## src/rtl/fv_bank_cntl.sv

```systemverilog
// Feature-vector bank controller: fetches WORDS consecutive SRAM words for one
// latched request and streams them to the requesting PE through a 2-entry FIFO.
module fv_bank_cntl #(
    parameter int DATA_W  = 16,
    parameter int TAG_W   = 2,
    parameter int ENTRY_W = 4,
    parameter int WORDS   = 4,
    localparam int WL     = $clog2(WORDS)
) (
    input  logic                  clk,
    input  logic                  reset,
    input  logic                  req_valid,
    input  logic [TAG_W-1:0]      req_pe_tag,
    input  logic [ENTRY_W-1:0]    req_entry,
    output logic                  bank_busy,
    output logic                  sram_cen,
    output logic [ENTRY_W+WL-1:0] sram_addr,
    input  logic [DATA_W-1:0]     sram_q,
    output logic                  pe_valid,
    input  logic                  pe_ready,
    output logic [DATA_W-1:0]     pe_data,
    output logic [TAG_W-1:0]      pe_tag,
    output logic                  pe_last,
    output logic                  drop_err,
    output logic [1:0]            dbg_state
);

    localparam int CNT_W = WL + 1;
    localparam logic [CNT_W-1:0] LAST = CNT_W'(WORDS - 1);

    typedef enum logic [1:0] {
        IDLE  = 2'd0,
        READ  = 2'd1,
        DRAIN = 2'd2
    } state_t;

    state_t               state_q, state_d;
    logic [TAG_W-1:0]     tag_q, tag_d;
    logic [ENTRY_W-1:0]   entry_q, entry_d;
    logic [CNT_W-1:0]     issue_cnt_q, issue_cnt_d;
    logic [CNT_W-1:0]     out_cnt_q, out_cnt_d;
    logic                 inflight_q;
    logic [DATA_W-1:0]    fifo_q [2];
    logic                 wr_ptr_q, rd_ptr_q;
    logic [1:0]           count_q, count_d;
    logic                 drop_q;

    logic                 push, pop, issue;
    logic [2:0]           occ;

    // Handshake: a word transfers in any cycle with pe_valid=1 and pe_ready=1;
    // once pe_valid rises, data/tag/last hold until that transfer happens.
    assign pe_valid = (count_q != 2'd0);
    assign pop      = pe_valid & pe_ready;
    assign push     = inflight_q;

    // Issue only if the FIFO is guaranteed a free slot when the data returns.
    assign occ   = {1'b0, count_q} + {2'b0, inflight_q};
    assign issue = (state_q == READ) && (occ < (3'd2 + {2'b0, pop}));

    assign count_d = count_q + {1'b0, push} - {1'b0, pop};

    always_comb begin
        state_d     = state_q;
        tag_d       = tag_q;
        entry_d     = entry_q;
        issue_cnt_d = issue_cnt_q;
        out_cnt_d   = out_cnt_q;
        case (state_q)
            IDLE: begin
                if (req_valid) begin
                    tag_d       = req_pe_tag;
                    entry_d     = req_entry;
                    issue_cnt_d = '0;
                    out_cnt_d   = '0;
                    state_d     = READ;
                end
            end
            READ: begin
                if (issue) begin
                    issue_cnt_d = issue_cnt_q + 1'b1;
                    if (issue_cnt_q == LAST) state_d = DRAIN;
                end
            end
            DRAIN: ;
            default: state_d = IDLE;
        endcase
        if (pop && (state_q != IDLE)) begin
            out_cnt_d = out_cnt_q + 1'b1;
            if (out_cnt_q == LAST) state_d = IDLE;
        end
    end

    always_ff @(posedge clk or negedge reset) begin
        if (!reset) begin
            state_q     <= IDLE;
            tag_q       <= '0;
            entry_q     <= '0;
            issue_cnt_q <= '0;
            out_cnt_q   <= '0;
            inflight_q  <= 1'b0;
            for (int i = 0; i < 2; i++) fifo_q[i] <= '0;
            wr_ptr_q    <= 1'b0;
            rd_ptr_q    <= 1'b0;
            count_q     <= 2'd0;
            drop_q      <= 1'b0;
        end else begin
            state_q     <= state_d;
            tag_q       <= tag_d;
            entry_q     <= entry_d;
            issue_cnt_q <= issue_cnt_d;
            out_cnt_q   <= out_cnt_d;
            inflight_q  <= issue;
            if (push) begin
                fifo_q[wr_ptr_q] <= sram_q;
                wr_ptr_q         <= ~wr_ptr_q;
            end
            if (pop) rd_ptr_q <= ~rd_ptr_q;
            count_q     <= count_d;
            if (req_valid && (state_q != IDLE)) drop_q <= 1'b1;
        end
    end

    assign sram_cen  = ~issue;
    assign sram_addr = issue ? {entry_q, issue_cnt_q[WL-1:0]} : '0;
    assign pe_data   = pe_valid ? fifo_q[rd_ptr_q] : '0;
    assign pe_tag    = tag_q;
    assign pe_last   = pe_valid && (out_cnt_q == LAST);
    assign bank_busy = (state_q != IDLE);
    assign drop_err  = drop_q;
    assign dbg_state = state_q;

endmodule

```

## config.mk

```make
export PLATFORM = ihp-sg13g2
export DESIGN_NAME = fv_bank_cntl
export DESIGN_NICKNAME = d
export VERILOG_FILES = /design/src/rtl/fv_bank_cntl.sv
export SDC_FILE = /design/constraint.sdc
export NUM_CORES = 1
export LEC_CHECK = 0
export BUFFER_PORTS_ARGS = -buffer_cell sg13g2_buf_2
export CORE_MARGIN = 30
export CORE_UTILIZATION = 59
export DETAILED_ROUTE_END_ITERATION = 12
export GPL_TIMING_DRIVEN = 0
export PLACE_DENSITY = 0.89
export SLEW_MARGIN = 25
export SYNTH_ARGS = -nofsm -noshare
export SYNTH_HDL_FRONTEND = slang
export SYNTH_SLANG_ARGS = --single-unit
```

## constraint.sdc

```tcl
create_clock -name clk -period 2.1 [get_ports clk]
set_input_delay 0.42 -clock clk [delete_from_list [all_inputs] [get_ports clk]]
set_output_delay 0.42 -clock clk [all_outputs]
set_load 0.01 [all_outputs]
```

==> out/metrics.yaml, run 1 <==
drt-initial-drc-count: 89
mostFrequentLayoutCells: "buf_2 (57), dfrbpq_1 (52), mux2_1 (39)"
fmax_mhz: 520.3
final_core_util_pct: 70.21
num_rows: 23
clk_pin_slew_ns: 0.05
ir_worst_vdd_uv: 5608
hold_viol: 0
grt_pass1_wl_um: 12840
vias_per_cell: 5.847
clockPowerShare_pct: 9.1
path_buf_inv: 6
remaining_drc_errors: 0
r2r_slack_ns: 0.71
cts_tree: "done"
slew_headroom_pct: 89.51
cpMaxStageDelayCell: "buf_1"
report.final.slew_viol_count: 0
r2r_cells: 7
drv_fanout: 0
path_common_cell: "buf_1"
arrival_ns: 1.50
start_util_pct: 59.64
clock_latency_ns: 0.24
p_seq_share_pct: 53.1
critPathKind: "register to output pin"
htreeDepth: 3
synth_top_area_cell: "dfrbpq_1"
ys_types: 31
num-nets-final: 332
fin_ws_ns: 0.1779
startpoint: "count_q[1]$_DFF_PN0_"
period_needed_ns: 1.922
cp_slowest_stage_delay_ns: 0.22
worstReg2RegEnd: "fifo_q[27]$_DFFE_PN0P_"
min_path_type: "register to register"
grtUsageTotal_pct: 5.421
max_slew.worst_pin.slew_ns: 0.2631
cp-start-kind: "register"
outcome: "finished clean"
clk_path_buf_depth: 2
die_area_um2: 21720
drt_wl_total_um: 8622
place.gp.congestion: 0.5130
path_depth: 8
nFillCells: 353
synth_area_um2: 4505
timing.final.crit_share_pct: 91.53
cts_resized: 0
port_buffers: 56
finalSetupViolations: 0
synth_seq_cells: 52
antenna_found_initial: 0
dr.pass1.iters: 4
rsz0062_at_grt: "no"
cts_setup_buffers: 0
dp_hpwl_um: 6942
crit_path_end_kind: "output pin"
yosys_most_used_dff: "dfrbpq_1"
endpoint: "pe_data[3]"
clock_sinks: 52
overflow: 0
tap_cells: 0
maxCapViolCount: 0
drive_gt1_share_pct: 25.65
antennaDiodeCount: 0
crit_chain: "buf_8 -> buf_1 -> nor2_2 -> buf_1 -> buf_1 -> buf_1 -> a21oi_1 -> buf_2"
grt_max_degree: 9
synth_warnings: 1
fin_cells: 308
crit_required_ns: 1.68
syn_nets: 246
r2r-start: "inflight_q$_DFF_PN0_"
core_um2: 7553
switching_share_pct: 26.70
grt_pass1_vias: 1924
placed_cells: 295
cts_root_buffer: "buf_4"
synth_cells: 220
ios: 57
power_switching_w: 0.001098
dp_slack_ns: 0.3707
vias: 1801
p_int_w: 0.003015
die_h_um: 147.4
crit_fanout: 8
syn2layout_area_growth_pct: 17.72
routedWlPerCell_um: 27.99
synth_top_cell_area_share_pct: 56.54
syn_avg_cell_area_um2: 20.48
yosysSeqAreaShare_pct: 56.54
die_x_um: 147.4
final_common_cell: "buf_2"
p_per_area_nw_per_um2: 775.5
numCtsBuffers: 9
p_comb_share_pct: 37.8
cts_hold_buffers: 0
finalClockSkew_ns: 0.004677
power_leakage_nw: 174.1
synth_area_leaders: "dfrbpq_1 (57%), mux2_1 (16%), a21oi_1 (4.0%), nand2b_1 (3.8%), nand2_1 (3.1%)"
final_antenna_net_count: 0
critPathTopFamily: "buffers and inverters"
tns_ns: 0
==> synthesized netlist by cell type, types with 3 or more instances <==
cell and instances:
nor2_1 6, and2_1 8, mux2_1 39, dfrbpq_1 52
or2_1 4, nand2b_1 19, buf_4 3, inv_1 5
nand2_1 19, a221oi_1 3, buf_1 4, nand3_1 4
a21oi_1 20, o21ai_1 6, buf_8 3, xor2_1 3
==> worst min-delay path by stage <==
| stage | from | end | slack (ns) | depth (start not counted) |
|---|---|---|---|---|
| 2_1_floorplan | wr_ptr_q$_DFFE_PN0P_ | wr_ptr_q$_DFFE_PN0P_ | 0.27 | 1 |
| 3_3_place_gp | drop_err$_DFFE_PN0P_ | drop_err$_DFFE_PN0P_ | 0.27 | 1 |
| 3_5_place_dp | drop_err$_DFFE_PN0P_ | drop_err$_DFFE_PN0P_ | 0.28 | 1 |
| 4_1_cts | drop_err$_DFFE_PN0P_ | drop_err$_DFFE_PN0P_ | 0.30 | 1 |
| 5_1_grt | wr_ptr_q$_DFFE_PN0P_ | wr_ptr_q$_DFFE_PN0P_ | 0.31 | 1 |
| 6_report | drop_err$_DFFE_PN0P_ | drop_err$_DFFE_PN0P_ | 0.29 | 1 |
==> metrics by stage <==
step	hold slack [ns]	total power, W	area [um^2]
floorplan	0.2680	0.003200	4505
global placement	0.2720	0.003673	5013
detailed placement	0.2811	0.003777	5151
CTS	0.2953	0.004154	5303
global route	0.3075	0.004336	5303
finish	0.2878	0.004113	5303
==> cell families after synthesis <==
group,after synthesis,synth area share [%]
AOI/OAI and AO/OA,31,6.766
muxes,39,15.71
buffers and inverters,17,4.229
xor gates and xnor gates,4,1.289
DFF,52,56.54
and+or+nand+nor,77,15.47
==> state kept, by name (all words and copies together), names as in the netlist, 2 cells and up <==
signal	count
out_cnt_q	3
fifo_q	32
issue_cnt_q	3
dbg_state	2
count_q	2
pe_tag	2
entry_q	4
==> power by group through the flow <==
stage | Clock (W) | Sequential (W) | Combinational, W
after floorplan | 0 | 0.00215 | 0.00105
after global placement | 0 | 0.00219 | 0.00149
after detailed placement | 0 | 0.00220 | 0.00157
after CTS | 0.000383 | 0.00219 | 0.00158
after global routing | 0.000413 | 0.00222 | 0.00170
final | 0.000375 | 0.00218 | 0.00156
==> routing by layer <==
metal,global-route usage [%],wire [um]
Metal5,0,0
Metal3,8.367,3779
Metal2,13.96,4699
Metal4,0,142
==> area by class of cell <==
| cell class | instances | area (um^2) | share of cell area, % |
|---|---|---|---|
| Inverter | 6 | 38.10 | 0.7184 |
| Buffer | 11 | 152.4 | 2.874 |
| Timing Repair Buffer | 75 | 645.9 | 12.18 |
| Clock inverter | 4 | 21.77 | 0.4105 |
| Sequential cell | 52 | 2547 | 48.03 |
| Multi-Input combinational cell | 151 | 1767 | 33.32 |
| Clock buffer | 9 | 130.6 | 2.463 |
==> worst reg2reg max path: cells and delay by family (launching register included) <==
family | cells | stage delay, ns
multiplexers | 1 | 0.22
AND/OR/NAND/NOR | 1 | 0.14
flip-flops | 1 | 0.18
buffers and inverters | 5 | 0.75
(Power assumes the default switching activity.)
==> run 2: changes to the inputs <==
--- a/config.mk
+++ b/config.mk
@@ -5,12 +5,13 @@
 export SDC_FILE = /design/constraint.sdc
 export NUM_CORES = 1
 export LEC_CHECK = 0
+export ABC_AREA = 1
 export BUFFER_PORTS_ARGS = -buffer_cell sg13g2_buf_2
-export CORE_MARGIN = 30
-export CORE_UTILIZATION = 59
+export CORE_MARGIN = 18
+export CORE_UTILIZATION = 58
 export DETAILED_ROUTE_END_ITERATION = 12
 export GPL_TIMING_DRIVEN = 0
-export PLACE_DENSITY = 0.89
+export PLACE_DENSITY = 0.88
 export SLEW_MARGIN = 25
 export SYNTH_ARGS = -nofsm -noshare
 export SYNTH_HDL_FRONTEND = slang
==> run 2 against run 1 <==
Non-clock buffer count increased by 3. Register-to-register slack improved by 0.31 ns. Global-route usage grew 2.3 points. Hold slack better by 0.0011 ns. Clock skew grew 0.00053 ns. Worst setup slack gained 0.25 ns. Fmax increased by 15%. Count of clock-buffer cells in the layout is the same. Sequential power about the same. Sequential cell count did not move. Combinational power down 9%. Synthesized area decreased by 3.5%. Critical endpoint is now pe_data[10].
==> out/metrics.yaml, run 2 <==
tap_cells: 0
die_h_um: 122.6
synth_top_area_cell: "dfrbpq_1"
ir_worst_vdd_uv: 3920
cp-start-kind: "register"
final_core_util_pct: 72.24
synth_comb_area_leader: "compound AO/OA/AOI/OAI gates"
grt_pass1_vias: 2101
hold_viol: 0
dr_wl_metal4_um: 289
die_area_um2: 15030
final_common_cell: "buf_2"
synthXorXnorAreaFrac_pct: 1.335
power_w: 0.003958
grtUsageTotal_pct: 7.681
rsz0062_at_grt: "no"
core_um2: 7145
grtUsagemetal4_pct: 0
die_x_um: 122.6
regMostFlops: "fifo_q"
vias_per_cell: 5.604
crit_path_end_kind: "output pin"
drv_fanout: 0
place.gp.congestion: 0.5191
path_common_cell: "buf_2"
drt_wl_total_um: 8222
nFillCells: 336
synth_seq_cells: 52
switching_share_pct: 30.38
ios: 57
outcome: "finished clean"
finalSetupViolations: 0
power_leakage_nw: 153.3
wl_metal2_um: 4285
dp_hpwl_um: 6610
p_comb_share_pct: 35.9
syn2layout_area_growth_pct: 18.69
mostFrequentLayoutCells: "buf_2 (58), o21ai_1 (52), dfrbpq_1 (52)"
routedWlPerCell_um: 23.10
power_switching_w: 0.001202
maxCapViolCount: 0
yosys_most_used_dff: "dfrbpq_1"
overflow: 0
arrival_ns: 1.25
fmax_mhz: 599.3
yosys.area_share.simple_pct: 13.77
postLayoutCellArea_um2: 5162
use_metal3_pct: 11.95
grt_max_degree: 9
port_buffers: 56
cpMaxStageDelayCell: "dfrbpq_1"
htreeDepth: 3
final_antenna_net_count: 0
crit_chain: "nor2_2 -> inv_2 -> buf_2 -> buf_1 -> o21ai_1 -> a21oi_1 -> buf_2"
largest_register_ffs: 32
placed_area_um2: 5010
synth_warnings: 1
synth_cells: 266
p_per_area_nw_per_um2: 766.8
drt-initial-drc-count: 145
dr.pass1.iters: 4
antenna_found_initial: 0
crit_required_ns: 1.68
report.final.slew_viol_count: 0
cts_tree: "done"
synthMuxAreaShare_pct: 2.503
slew_headroom_pct: 90.86
clk_path_buf_depth: 2
num_rows: 22
metal3_length_um: 3647
synth_compound_area_share_pct: 15.85
cts_root_buffer: "buf_4"
synth_area_leaders: "dfrbpq_1 (59%), o21ai_1 (11%), nand2_1 (6.5%), inv_1 (5.4%), a21oi_1 (4.4%)"
yosysSeqAreaShare_pct: 58.57
syn_avg_cell_area_um2: 16.35
syn_nets: 292
tns_ns: 0
synth_top_cell_area_share_pct: 58.57
grt_pass1_wl_um: 13090
antennaDiodeCount: 0
max_slew.worst_pin.slew_ns: 0.2292
cts_resized: 0
clock_sinks: 52
top_regs: "fifo_q (32), entry_q (4)"
p_int_w: 0.002756
drive_gt1_share_pct: 22.75
finalClockSkew_ns: 0.005202
clock_latency_ns: 0.23
cp_slowest_stage_delay_ns: 0.24
vias: 1995
ys_types: 23
synth_area_um2: 4349
clk_pin_slew_ns: 0.05
crit_fanout: 8
critPathKind: "register to output pin"
start_util_pct: 60.87
num-nets-final: 380
metal2_usage_pct: 19.75
min_path_type: "register to register"
cts_setup_buffers: 0
cts_hold_buffers: 0
clockPowerShare_pct: 9.3
grt_busiest_layer: "Metal2"
timing.final.crit_share_pct: 79.45
numCtsBuffers: 9
period_needed_ns: 1.668
remaining_drc_errors: 0
p_seq_share_pct: 54.8
synthTopCellsByCount: "dfrbpq_1 (52), o21ai_1 (52), inv_1 (43)"
## run 2: cell types whose count changed in the layout (fill, tap and decap cells not counted), sizes merged, moves of 8 or more
| cell | change |
|---|---|
| o21ai | +46 |
| inv | +39 |
| mux2 | -33 |
| nand2 | +26 |
| nand2b | -18 |
| and2 | -8 |
## run 2: final timing paths
kind / start / end / slack (ns) / cells past startpoint
worst max-delay path: count_q[0]$_DFF_PN0_ / pe_data[10] / 0.43 / 7
worst min-delay path: wr_ptr_q$_DFFE_PN0P_ / wr_ptr_q$_DFFE_PN0P_ / 0.29 / 1
worst max register to register: inflight_q$_DFF_PN0_ / fifo_q[18]$_DFFE_PN0P_ / 1.02 / 6
max in group asynchronous: reset / fifo_q[1]$_DFFE_PN0P_ / 1.27 / 3
worst min register to register: wr_ptr_q$_DFFE_PN0P_ / wr_ptr_q$_DFFE_PN0P_ / 0.29 / 1
min in group asynchronous: reset / inflight_q$_DFF_PN0_ / 0.53 / 2
## run 2: layer usage
metal / share of wire (%) / up-vias
Metal1: - / 1067
Metal2: 52 / 864
Metal3: 44 / 64
Metal4: 3.5 / 0
Metal5: 0 / -
## run 2: layout make-up
type | count | area, um^2 | area share (%)
Buffer | 12 | 97.98 | 1.898
Sequential cell | 52 | 2547 | 49.35
Inverter | 45 | 248.6 | 4.815
Clock inverter | 4 | 21.77 | 0.4218
Timing Repair Buffer | 77 | 660.4 | 12.79
Clock buffer | 9 | 130.6 | 2.531
Multi-Input combinational cell | 157 | 1455 | 28.19
## run 2: worst max-delay path: cells and delay by family, from the launching register on
kind	cells	cell delay, ns
AOI/OAI and AO/OA	2	0.20
and+or+nand+nor	1	0.08
buffers and inverters	4	0.50
DFF	1	0.24
## run 2: per-stage QoR
| step | instances | hold slack [ns] | setup slack [ns] |
|---|---|---|---|
| finish | 356 | 0.2889 | 0.4315 |
| global placement | 322 | 0.2668 | 0.6591 |
| floorplan | 266 | 0.2566 | 0.8172 |
| detailed placement | 343 | 0.2734 | 0.5466 |
| CTS | 356 | 0.2895 | 0.3972 |
| global route | 356 | 0.3016 | 0.3039 |
## run 2: power by group through the flow
stage	registers, W	logic [W]	clock network [W]
2_1_floorplan	0.00215	0.000856	0
3_3_place_gp	0.00217	0.00131	0
3_5_place_dp	0.00219	0.00143	0
4_1_cts	0.00217	0.00143	0.000380
5_1_grt	0.00220	0.00160	0.000415
6_report	0.00217	0.00142	0.000368
## run 2: cell families after synthesis
family                 after synthesis
AO/OA/AOI/OAI                       75
AND/OR/NAND/NOR                     72
buffers and inverters               57
flip-flops                          52
multiplexers                         6
XOR/XNOR                             4
